`src/rtl/traffic_pkg.sv`:
```
// Shared definitions for the intersection signal controller: phase encoding
// and the {R,G,Y} light patterns driven onto each approach's signal head.
package traffic_pkg;

  typedef enum logic [1:0] {
    ALL_RED = 2'b00,
    GREEN   = 2'b01,
    YELLOW  = 2'b10
  } phase_t;

  localparam logic [2:0] LIGHT_RED    = 3'b100;
  localparam logic [2:0] LIGHT_GREEN  = 3'b010;
  localparam logic [2:0] LIGHT_YELLOW = 3'b001;

endpackage

```
`src/rtl/rr_pick.sv`:
```
// Combinational round-robin search: first set request at or above the pointer,
// wrapping around to the lowest set request when nothing above it is pending.
module rr_pick #(
  parameter int N  = 4,
  parameter int IW = 2
) (
  input  logic [N-1:0]  req,
  input  logic [IW-1:0] ptr,
  output logic          valid,
  output logic [IW-1:0] idx
);

  logic [N-1:0] lo_mask;
  logic [N-1:0] hi_req;

  assign lo_mask = ({{(N-1){1'b0}}, 1'b1} << ptr) - {{(N-1){1'b0}}, 1'b1};
  assign hi_req  = req & ~lo_mask;
  assign valid   = |req;

  // Descending scans leave the lowest set bit; the upper-half scan overrides the wrapped one.
  always_comb begin
    idx = '0;
    for (int i = N - 1; i >= 0; i--) begin
      if (req[i]) idx = IW'(i);
    end
    if (|hi_req) begin
      for (int i = N - 1; i >= 0; i--) begin
        if (hi_req[i]) idx = IW'(i);
      end
    end
  end

endmodule

```
`src/rtl/intersection_scheduler.sv`:
```
// Round-robin intersection scheduler: one approach at a time goes
// GREEN -> YELLOW -> ALL_RED, with min/max green and emergency preemption.
module intersection_scheduler
  import traffic_pkg::*;
#(
  parameter int N_APPROACH  = 4,
  parameter int MIN_GREEN   = 5,
  parameter int MAX_GREEN   = 15,
  parameter int YELLOW_TIME = 2,
  parameter int ALLRED_TIME = 1,
  parameter int CW          = 8,
  localparam int IW         = $clog2(N_APPROACH)
) (
  input  logic                    clk,
  input  logic                    reset,
  input  logic [N_APPROACH-1:0]   req,
  input  logic                    emerg,
  input  logic [IW-1:0]           emerg_id,
  output logic [3*N_APPROACH-1:0] lights,
  output logic [IW-1:0]           grant_id,
  output logic [1:0]              phase
);

  localparam int NID = 1 << IW;

  phase_t                  state, state_n;
  logic [CW-1:0]           cnt, cnt_n, term;
  logic [CW:0]             cnt_p1;
  logic [IW-1:0]           ptr, ptr_n, grant_n;
  logic [N_APPROACH-1:0]   other_pending;
  logic [NID-1:0]          id_in_range;
  logic                    emerg_v;
  logic                    pick_valid;
  logic [IW-1:0]           pick_idx;
  logic [3*N_APPROACH-1:0] lights_n;

  rr_pick #(
    .N  (N_APPROACH),
    .IW (IW)
  ) u_pick (
    .req   (req),
    .ptr   (ptr),
    .valid (pick_valid),
    .idx   (pick_idx)
  );

  // An emergency toward a nonexistent approach is treated as no emergency at all.
  always_comb begin
    id_in_range = '0;
    for (int i = 0; i < N_APPROACH; i++) id_in_range[i] = 1'b1;
  end

  assign emerg_v       = emerg & id_in_range[emerg_id];
  assign other_pending = req & ~({{(N_APPROACH-1){1'b0}}, 1'b1} << grant_id);
  assign cnt_p1        = {1'b0, cnt} + {{CW{1'b0}}, 1'b1};

  always_comb begin
    state_n = state;
    grant_n = grant_id;
    ptr_n   = ptr;
    term    = '0;
    case (state)
      ALL_RED: begin
        term = CW'(ALLRED_TIME - 1);
        if (cnt_p1 >= (CW+1)'(ALLRED_TIME)) begin
          if (emerg_v) begin
            grant_n = emerg_id;
            state_n = GREEN;
          end else if (pick_valid) begin
            grant_n = pick_idx;
            state_n = GREEN;
          end
        end
      end
      GREEN: begin
        term = CW'(MAX_GREEN - 1);
        if (emerg_v) begin
          if (emerg_id != grant_id) state_n = YELLOW;
        end else if (cnt_p1 >= (CW+1)'(MIN_GREEN) && |other_pending) begin
          state_n = YELLOW;
        end
      end
      YELLOW: begin
        term = CW'(YELLOW_TIME - 1);
        if (cnt_p1 >= (CW+1)'(YELLOW_TIME)) begin
          state_n = ALL_RED;
          ptr_n   = (grant_id == IW'(N_APPROACH - 1)) ? '0 : grant_id + 1'b1;
        end
      end
      default: state_n = ALL_RED;
    endcase

    if (state_n != state) cnt_n = '0;
    else if (cnt < term)  cnt_n = cnt + 1'b1;
    else                  cnt_n = cnt;
  end

  // Lights are decoded from the next state so they switch on the same edge as the FSM.
  always_comb begin
    lights_n = {N_APPROACH{LIGHT_RED}};
    for (int i = 0; i < N_APPROACH; i++) begin
      if (IW'(i) == grant_n) begin
        if (state_n == GREEN)       lights_n[3*i +: 3] = LIGHT_GREEN;
        else if (state_n == YELLOW) lights_n[3*i +: 3] = LIGHT_YELLOW;
      end
    end
  end

  always_ff @(posedge clk or posedge reset) begin
    if (reset) begin
      state    <= ALL_RED;
      cnt      <= '0;
      grant_id <= '0;
      ptr      <= '0;
      lights   <= {N_APPROACH{LIGHT_RED}};
      phase    <= ALL_RED;
    end else begin
      state    <= state_n;
      cnt      <= cnt_n;
      grant_id <= grant_n;
      ptr      <= ptr_n;
      lights   <= lights_n;
      phase    <= state_n;
    end
  end

endmodule

```
`config.mk`:
```
export PLATFORM = ihp-sg13g2
export DESIGN_NAME = intersection_scheduler
export DESIGN_NICKNAME = d
export VERILOG_FILES = /design/src/rtl/traffic_pkg.sv /design/src/rtl/rr_pick.sv /design/src/rtl/intersection_scheduler.sv
export SDC_FILE = /design/constraint.sdc
export NUM_CORES = 1
export LEC_CHECK = 0
export BUFFER_PORTS_ARGS = -buffer_cell sg13g2_buf_2
export CAP_MARGIN = 5
export CORE_MARGIN = 20
export CORE_UTILIZATION = 35
export DETAILED_ROUTE_END_ITERATION = 8
export MAX_ROUTING_LAYER = Metal4
export PLACE_DENSITY = 0.61
export SLEW_MARGIN = 0
export SYNTH_ARGS = -nofsm -noshare
export SYNTH_HDL_FRONTEND = slang
export SYNTH_SLANG_ARGS = --single-unit
```
`constraint.sdc`:
```
create_clock -name clk -period 1.1 [get_ports clk]
set_input_delay 0.165 -clock clk [delete_from_list [all_inputs] [get_ports clk]]
set_output_delay 0.165 -clock clk [all_outputs]
set_load 0.1 [all_outputs]
```
==> metrics, run 1 <==
status finished, violations left; failing checks setup timing; final worst slack -0.0594 ns; compound-gate portion of the synthesized area 10.1%; Leak 200 nW; min cycle time layout 1.16 ns; Synth cell types 31; Synth Cell Area 0.00231 mm²; Die Ht 121 µm; fmax 863 MHz; Syn-to-layout area delta 34.7%; routed vias/inst 5.54; Hold Violations, Final 0; largest family of logic cells by synthesized area simple AND/OR/NAND/NOR gates; design area 0.00312 mm²; n_diodes 0; Tap Cells 0; CP required 1.15 ns; worst skew pair latency 0.20 ns; type of the most critical hold path input port to async pin; synthesized area per cell 17.3 µm²; Pins Over Slew Limit 0; crit path max fanout 4; grt total ovfl 0; # H-tree levels 2; deepest clock path buffer count 2; initial antenna violation count 0; Routed WL per cell 22.1 µm; simple-gate portion of the synthesized area 26.3%; via count 1214; CTS tree done; Cell Rows 20; Clock Tree Root buf_4; Critical R2R Launch grant_id[0]$_DFF_PP0_; Metal2 WL 2770 µm; WS Path Type flop to flop; Crit. End Element flop; final setup TNS -0.492 ns; drt first pass iters 4; flops & latches, synth 26; nets 227; Seq/Total Area, Yosys 55.1%; IO Port Bufs 24; Chip Width 121 µm; synth top area cells dfrbpq_1, o21ai_1, and2_1; unrepaired setup endpoints after global routing yes; share of post-route cells with drive strength above 1 30.1%; Metal4 wire len 160 µm; Worst Reg-to-Reg Cells 6; Max VDD drop 14.5 mV; core region area 0.00613 mm²; largest net degree at the start of global routing 9; DP Worst Slack -0.0990 ns; Antenna Violating Nets Remaining 0; Global Route Usage Sum 6.54%; Placed Area 0.00280 mm²; area share of the largest cell type after synthesis 55.1%; residual DRC count 0; R2R Path End cnt[2]$_DFFE_PP0P_; Worst EP arrival 1.21 ns; Clock transition at path regs 0.06 ns; DRT iter0 DRCs 86; DR WL Metal3 1920 µm; worst relative slew slack 90.4%; CP startpoint kind flop; IO Count 25; starting density of the core 37.7%; post-synthesis xor/xnor area fraction 2.51%; Ys Warns 1; Filler cells 378; crit path from grant_id[0]$_DFF_PP0_; most frequent cells in the layout buf_1, buf_2, dfrbpq_1, inv_1, o21ai_1; TritonCTS Buffers 5; fin cells 219; multiplexer share of the synthesized area 0.863%; Post-Place Cells 195; post-synthesis net count 143; pwr dens 1340 mW/mm²; WL final 4840 µm; detailed placer's ending HPWL 3640 µm; setup violators final 15; first-pass GRT wire length 7590 µm; Period Utilization, post-route 105%; most common cell after layout, fill and taps aside buf_1; clock skew 0.0106 ns; Max-cap violations 0; leading area contributor after synthesis dfrbpq_1; number of clock sinks 26; number of global-route vias before repair 1220; routability cong. 0.583; pins over their fanout limit 0; Gate Count Post-Synth 134; R2R setup slack -0.06 ns; Slew @ Worst Pin 0.240 ns; Die ar. 0.0147 mm²; top layer used by detailed routing Metal4
## sequential cells by signal, summed over array words and instances, names as in the netlist
signal and count:
cnt 8, ptr 2, state 2, grant_id 2, lights 12
## critical path, stage by stage, from the launching register on
cell and delay (ns):
dfrbpq_2 0.21, xor2_1 0.11, o21ai_1 0.15, nand3b_1 0.14, buf_1 0.10, or2_2 0.14
a221oi_1 0.16
## how the worst max path moves through the flow
stage                           endpoint  depth (start not counted)  slack (ns)
floorplan           lights[10]$_DFF_PP0_                          6       -0.17
global placement      cnt[7]$_DFFE_PP0P_                          7       -0.06
detailed placement   lights[2]$_DFF_PP1_                          9        -0.1
CTS                   cnt[2]$_DFFE_PP0P_                          6       -0.05
global route          cnt[2]$_DFFE_PP0P_                          6       -0.12
finish                cnt[2]$_DFFE_PP0P_                          6       -0.06
## cells in the mapped netlist (all sizes together)
master	instances
dfrbpq	26
inv	16
o21ai	11
and2	10
nor3	9
nand2b	8
nand2	7
a21oi	5
and3	5
nor2	5
or2	4
a221oi	3
a22oi	3
nor2b	3
or3	3
xor2	3
buf	2
nand3	2
nor4	2
or4	2
a21o	1
mux2	1
nand3b	1
nand4	1
xnor2	1
## metal layers
metal   vias up  GRT usage, %
Metal2      534          12.7
Metal4        0             0
Metal1      645             -
Metal5        -             -
Metal3       35          6.80
## power breakdown
group / internal [mW] / switching (mW) / total (mW)
Clock: 0.184 / 0.204 / 0.388
Combinational: 0.659 / 1.35 / 2.01
Sequential: 1.67 / 0.0995 / 1.77
## through the flow
stage / power (mW) / hold slack [ns] / utilization [%]
after floorplan: 3.09 / 0.269 / -
after global placement: 3.54 / 0.281 / 45.7
after detailed placement: 3.57 / 0.284 / 45.7
after CTS: 4.02 / 0.313 / 48.3
after global routing: 4.36 / 0.321 / 50.8
final: 4.17 / 0.304 / 50.8
## what timing repair did
| action | in CTS | in global routing |
|---|---|---|
| setup buffers | 5 | 11 |
| endpoints found under the setup margin | 10 | 23 |
| pin swaps | 3 | 9 |
| endpoints found under the hold margin | 0 | 0 |
| resized for setup | 5 | 17 |
| hold buffers | 0 | 0 |
## cell type report
class	count	area (µm²)	share of cell area, %
timing repair buffer	79	659	21.1
clock buffer	6	79.8	2.56
clock inverter	2	10.9	0.349
inverter	16	94.3	3.03
multi-input combinational	90	987	31.7
sequential	26	1290	41.3
## kinds of logic after synthesis
| logic type | count (synthesis) |
|---|---|
| and+or+nand+nor | 62 |
| DFF | 26 |
| AOI/OAI and AO/OA | 23 |
| buffers and inverters | 18 |
| xor gates and xnor gates | 4 |
| muxes | 1 |
No activity file was read; power rests on OpenSTA's default activity.
==> inputs of run 2 (changes only) <==
- CORE_UTILIZATION: 35 -> 45
- PLACE_DENSITY: 0.61 -> 0.75
==> run 2 against run 1 <==
  * The flow still finishes with violations (setup timing)
  * Highest routed layer unchanged
  * Clock power hardly changed
  * Total power decreased by 0.93%
  * Largest cell class unchanged
  * Clock skew is 0.0021 ns lower
  * Final area shrank 2.2%
  * Critical path depth is the same
  * Core utilization rose by 12 points
  * Final cell count fell by 3.2%
==> metrics, run 2 (synthesis gave the netlist of run 1 again) <==
Slew @ Worst Pin 0.224 ns (-0.0166 ns); Metal2 WL 2580 µm (-6.7%); residual DRC count 0 (unchanged); deepest clock path buffer count 2 (unchanged); Routed WL per cell 21.7 µm (-1.9%); critical-path cell list buf_2 -> xor2_1 -> o21ai_1 -> nand3b_1 -> o21ai_1 -> and3_1; Worst EP arrival 1.30 ns (+0.09 ns); Hold Violations, Final 0 (unchanged); DRT iter0 DRCs 91 (+5.8%); via count 1190 (-2.0%); Syn-to-layout area delta 31.8%; R2R Path End lights[4]$_DFF_PP0_; Critical-path top delay cell o21ai_1; crit path buf inv count 1 (unchanged); status finished, violations left; CP dominant cell by count o21ai_1; DP Worst Slack -0.117 ns (-0.0177 ns); IO Port Bufs 24 (unchanged); Worst path top cell family by delay compound AO/OA/AOI/OAI gates; IO Count 25 (unchanged); Max VDD drop 8.88 mV (-39%); TritonCTS Buffers 5 (unchanged); min cycle time layout 1.22 ns (+0.0647 ns); DR WL Metal3 1830 µm (-4.4%); pwr dens 1350 mW/mm² (+1.3%); number of global-route vias before repair 1156 (-5.2%); Clock Tree Root buf_4; nets 220 (-3.1%); Placed Area 0.00283 mm² (+0.78%); unrepaired setup endpoints after global routing yes; Critical R2R Launch grant_id[0]$_DFF_PP0_; worst hold start cnt[6]$_DFFE_PP0P_; Tap Cells 0 (unchanged); type of the most critical hold path flop to flop; Period Utilization, post-route 111% (+5.9 points); largest net degree at the start of global routing 9 (unchanged); failing checks setup timing; Largest register FFs 12 (unchanged); Cell Rows 18 (-10%); CP startpoint kind flop; WL final 4600 µm (-5.0%); setup violators final 13 (-2); initial antenna violation count 0 (unchanged); first-pass GRT wire length 7150 µm (-5.8%); n_diodes 0 (unchanged); Filler cells 243 (-36%); # H-tree levels 2 (unchanged); most frequent cells in the layout buf_1, buf_2, dfrbpq_1, inv_1, o21ai_1; top layer used by detailed routing Metal4; worst relative slew slack 91.1% (+0.66 points); Global Route Usage Sum 7.25% (+0.72 points); CP required 1.17 ns (+0.02 ns); fmax 817 MHz (-5.3%); CTS tree done; routed vias/inst 5.61 (+1.3%); design area 0.00305 mm² (-2.2%); Worst Reg-to-Reg Cells 6 (unchanged); crit path max fanout 5 (+1); most common cell after layout, fill and taps aside buf_1; Crit. End Element flop; Metal4 wire len 188 µm (+18%); number of clock sinks 26 (unchanged); WHS Endpoint cnt[6]$_DFFE_PP0P_; clock skew 0.00847 ns (-0.00210 ns); routability cong. 0.628 (+7.7%); Antenna Violating Nets Remaining 0 (unchanged); Reg with most FFs lights; final worst slack -0.124 ns (-0.0647 ns); slowest stage delay, CP 0.23 ns (+0.02 ns); Pins Over Slew Limit 0 (unchanged); WHS Path Cells 1; top flop regs lights x12, cnt x8; detailed placer's ending HPWL 3530 µm (-2.8%); starting density of the core 47.5% (+9.8 points); Max-cap violations 0 (unchanged); drt first pass iters 4 (unchanged); WS Path Type flop to flop; Chip Width 112 µm (-7.9%); crit path from grant_id[0]$_DFF_PP0_; R2R setup slack -0.12 ns (-0.06 ns); Clock transition at path regs 0.05 ns (about the same); pins over their fanout limit 0 (unchanged); hold_buf cts 0 (unchanged); grt total ovfl 0 (unchanged); Die Ht 112 µm (-7.9%); core region area 0.00487 mm² (-21%); Leak 133 nW (-34%); Finished Core Util 62.6% (+12 points); share of post-route cells with drive strength above 1 30.2% (+0.052 points); worst skew pair latency 0.19 ns (about the same); Die ar. 0.0125 mm² (-15%)
## run 2: per-layer routing
layer   GRT usage (%)  vias up
Metal1              -      630
Metal2           14.5      529
Metal3           7.21       31
Metal4         0.0785        0
Metal5              -        -
## run 2: how the worst max path moves through the flow
| stage | end | slack (ns) | cells after the start |
|---|---|---|---|
| 2_1_floorplan | lights[10]$_DFF_PP0_ | -0.17 | 6 |
| 3_3_place_gp | cnt[0]$_DFFE_PP0P_ | -0.08 | 7 |
| 3_5_place_dp | cnt[4]$_DFFE_PP0P_ | -0.12 | 7 |
| 4_1_cts | lights[1]$_DFF_PP0_ | -0.04 | 6 |
| 5_1_grt | lights[4]$_DFF_PP0_ | -0.16 | 6 |
| 6_report | lights[4]$_DFF_PP0_ | -0.12 | 6 |
## run 2: power breakdown
group | total, mW | internal [mW] | switching, mW
combinational | 1.99 | 0.649 | 1.34
clock | 0.388 | 0.184 | 0.204
sequential | 1.75 | 1.66 | 0.0822
total | 4.13 | 2.50 | 1.63
## run 2: cell type report
cell class	instances	area [µm²]	share of cell area, %
Sequential cell	26	1280	42.1
Clock buffer	6	79.8	2.62
Timing Repair Buffer	72	608	19.9
Clock inverter	2	10.9	0.357
Multi-Input combinational cell	90	971	31.8
Inverter	16	94.3	3.10
## run 2: repair_timing
item | in CTS | in global routing
setup buffers | 5 | 4
endpoints found under the setup margin | 11 | 21
resized for setup | 7 | 11
pin swaps | 8 | 8
cloned | 0 | 0
## run 2: stage by stage
stage	instances	hold WS [ns]	TNS, ns	total power [mW]
finish	212	0.293	-1.27	4.13
CTS	208	0.298	-0.226	4.04
floorplan	134	0.269	-2.52	3.09
global placement	195	0.279	-0.612	3.57
detailed placement	195	0.291	-1.07	3.61
global route	212	0.311	-2.15	4.29
==> inputs of run 3 (changes only) <==
- PLACE_DENSITY: 0.75 -> 0.73
==> run 3 against run 2 <==
  * The run still ends with setup timing unresolved
  * Register-to-register slack better by 0.05 ns
  * Wire length shrank 5.1%
  * Global-route usage fell by 0.37 points
  * Die area is the same
  * Clock skew fell by 0.0024 ns
  * Sequential share of layout area up 0.37 points
  * Flip-flop and latch count stayed put
==> metrics, run 3 (synthesis gave the netlist of run 1 again) <==
failing checks setup timing; Worst EP arrival 1.23 ns (-0.07 ns); GR peak layer Metal2; Comb power frac 47.2% (-1.1 points); Max VDD drop 12.7 mV (+43%); Antenna Violating Nets Remaining 0 (unchanged); Global Route Metal3 Usage 7.33% (+0.12 points); grt total ovfl 0 (unchanged); Die Ht 112 µm (unchanged); unrepaired setup endpoints after global routing yes; clock share of power 9.3% (about the same); CP required 1.16 ns (about the same); WL final 4370 µm (-5.1%); final worst slack -0.0692 ns (+0.0550 ns); total power 4.05 mW (-1.9%); Largest register FFs 12 (unchanged); via count 1173 (-1.4%); share of post-route cells with drive strength above 1 27.5% (-2.7 points); worst relative slew slack 91.0% (about the same); largest net degree at the start of global routing 9 (unchanged); Reg with most FFs lights; Die ar. 0.0125 mm² (unchanged); critical-path cell list mux2_2 -> o21ai_1 -> a221oi_1 -> buf_1 -> o21ai_1 -> buf_2 -> nor3_2; Clock transition at path regs 0.05 ns (about the same); GR Util Metal2 13.1% (-1.3 points); first-pass GRT wire length 6800 µm (-4.9%); Post-Place Cells 192 (-1.5%); Crit. End Element flop; clock skew 0.00604 ns (-0.00243 ns); CP dominant cell by count o21ai_1; Finished Core Util 62.0% (-0.63 points); Metal4 wire len 107 µm (-43%); status finished, violations left; Critical R2R Launch grant_id[0]$_DFF_PP0_; routability cong. 0.621 (-1.1%); crit path max fanout 5 (unchanged); Metal2 WL 2440 µm (-5.5%); worst skew pair latency 0.19 ns (about the same); Period Utilization, post-route 106% (-5.0 points); DR WL Metal3 1820 µm (-0.82%); min cycle time layout 1.17 ns (-0.0550 ns); n_diodes 0 (unchanged); cell-internal power 2.47 mW (-1.2%); GR Util Metal4 0% (-0.078 points); type of the most critical hold path input port to async pin; Sw Share 39.0% (-0.45 points); number of clock sinks 26 (unchanged); setup violators final 15 (+2); Critical-path top delay cell a221oi_1; CTS tree done; Chip Width 112 µm (unchanged); detailed placer's ending HPWL 3390 µm (-4.2%); drt first pass iters 4 (unchanged); Worst Reg-to-Reg Cells 7 (+1); IO Port Bufs 24 (unchanged); TritonCTS Buffers 5 (unchanged); Max-cap violations 0 (unchanged); Seq pwr share 43.5% (+1.2 points); most common cell after layout, fill and taps aside buf_1; R2R Path End lights[0]$_DFF_PP0_; R2R setup slack -0.07 ns (+0.05 ns); Pins Over Slew Limit 0 (unchanged); CP startpoint kind flop; routed vias/inst 5.56 (-0.96%); top flop regs lights x12, cnt x8; Slew @ Worst Pin 0.224 ns (+0.000717 ns); fin cells 211 (-0.47%); # H-tree levels 2 (unchanged); Cell Rows 18 (unchanged); Leak 132 nW (-0.86%); Tap Cells 0 (unchanged); IO Count 25 (unchanged); Filler cells 260 (+7.0%); initial antenna violation count 0 (unchanged); slowest stage delay, CP 0.22 ns (about the same); hold_buf cts 0 (unchanged); NetSw 1.58 mW (-3.1%); most frequent cells in the layout buf_1, buf_2, dfrbpq_1, inv_1, o21ai_1; DRT iter0 DRCs 57 (-37%); nets 219 (-0.45%); Routed WL per cell 20.7 µm (-4.7%); Multi-input gate area 954 µm² (-1.7%); core region area 0.00487 mm² (unchanged); fmax 855 MHz (+4.7%); number of global-route vias before repair 1183 (+2.3%); Hold Violations, Final 0 (unchanged); Reg area 0.00128 mm² (-0.14%); Clock Tree Root buf_4; pwr dens 1340 mW/mm² (-0.95%); Global Route Usage Sum 6.88% (-0.37 points); Syn-to-layout area delta 30.4%; residual DRC count 0 (unchanged); starting density of the core 47.5% (unchanged); WS Path Type flop to flop; deepest clock path buffer count 2 (unchanged); pins over their fanout limit 0 (unchanged)
run 3: cell count changes in the layout (fill, tap and decap cells not counted), moves of 2 or more:
cell / before / now
buf_2: 34 / 32
inv_2: 1 / 3
nor3_1: 3 / 5
nor3_2: 6 / 4
run 3: layout make-up:
cell class                 instances  area share (%)
clock buffer                       6            2.65
timing repair buffer              71            19.8
clock inverter                     2           0.361
sequential                        26            42.5
inverter                          16            3.07
multi-input combinational         90            31.6
run 3: worst max path at each step:
stage | from | to | slack (ns) | depth (start not counted)
3_3_place_gp | req[2] | cnt[0]$_DFFE_PP0P_ | -0.06 | 7
2_1_floorplan | grant_id[0]$_DFF_PP0_ | lights[10]$_DFF_PP0_ | -0.17 | 6
4_1_cts | grant_id[0]$_DFF_PP0_ | cnt[2]$_DFFE_PP0P_ | -0.05 | 6
6_report | grant_id[0]$_DFF_PP0_ | lights[0]$_DFF_PP0_ | -0.07 | 7
3_5_place_dp | req[2] | cnt[4]$_DFFE_PP0P_ | -0.09 | 7
5_1_grt | grant_id[0]$_DFF_PP0_ | lights[6]$_DFF_PP0_ | -0.15 | 7
run 3: critical path, delay by kind of cell, from the launching register on:
| family | cells | cell delay, ns |
|---|---|---|
| buf+inv | 2 | 0.26 |
| simple gates | 1 | 0.07 |
| flops | 1 | 0.21 |
| mux | 1 | 0.15 |
| compound gates | 3 | 0.36 |
run 3: through the flow:
stage	hold slack [ns]	instance area (µm²)	setup TNS, ns	setup slack [ns]
final	0.264	3020	-0.855	-0.0692
after global routing	0.273	3020	-2.15	-0.151
after CTS	0.261	2940	-0.437	-0.0461
after detailed placement	0.291	2810	-0.742	-0.0855
after global placement	0.281	2810	-0.507	-0.0583
after floorplan	0.269	2320	-2.52	-0.171
run 3: per-layer routing:
| layer | up-vias | share of wire, % |
|---|---|---|
| Metal1 | 630 | - |
| Metal2 | 523 | 56 |
| Metal3 | 20 | 42 |
| Metal4 | 0 | 2.5 |
| Metal5 | - | 0 |
run 3: timing repair:
action	4_1_cts	5_1_grt
setup endpoints to repair	14	21
setup buffers	2	9
pin swaps	2	7
resized for setup	3	6
run 3: power groups by stage:
stage | logic, mW | clock network, mW | registers, mW
2_1_floorplan | 0.791 | 0 | 2.30
3_3_place_gp | 1.78 | 0 | 1.77
3_5_place_dp | 1.80 | 0 | 1.78
4_1_cts | 1.86 | 0.394 | 1.76
5_1_grt | 2.01 | 0.424 | 1.77
6_report | 1.91 | 0.378 | 1.76
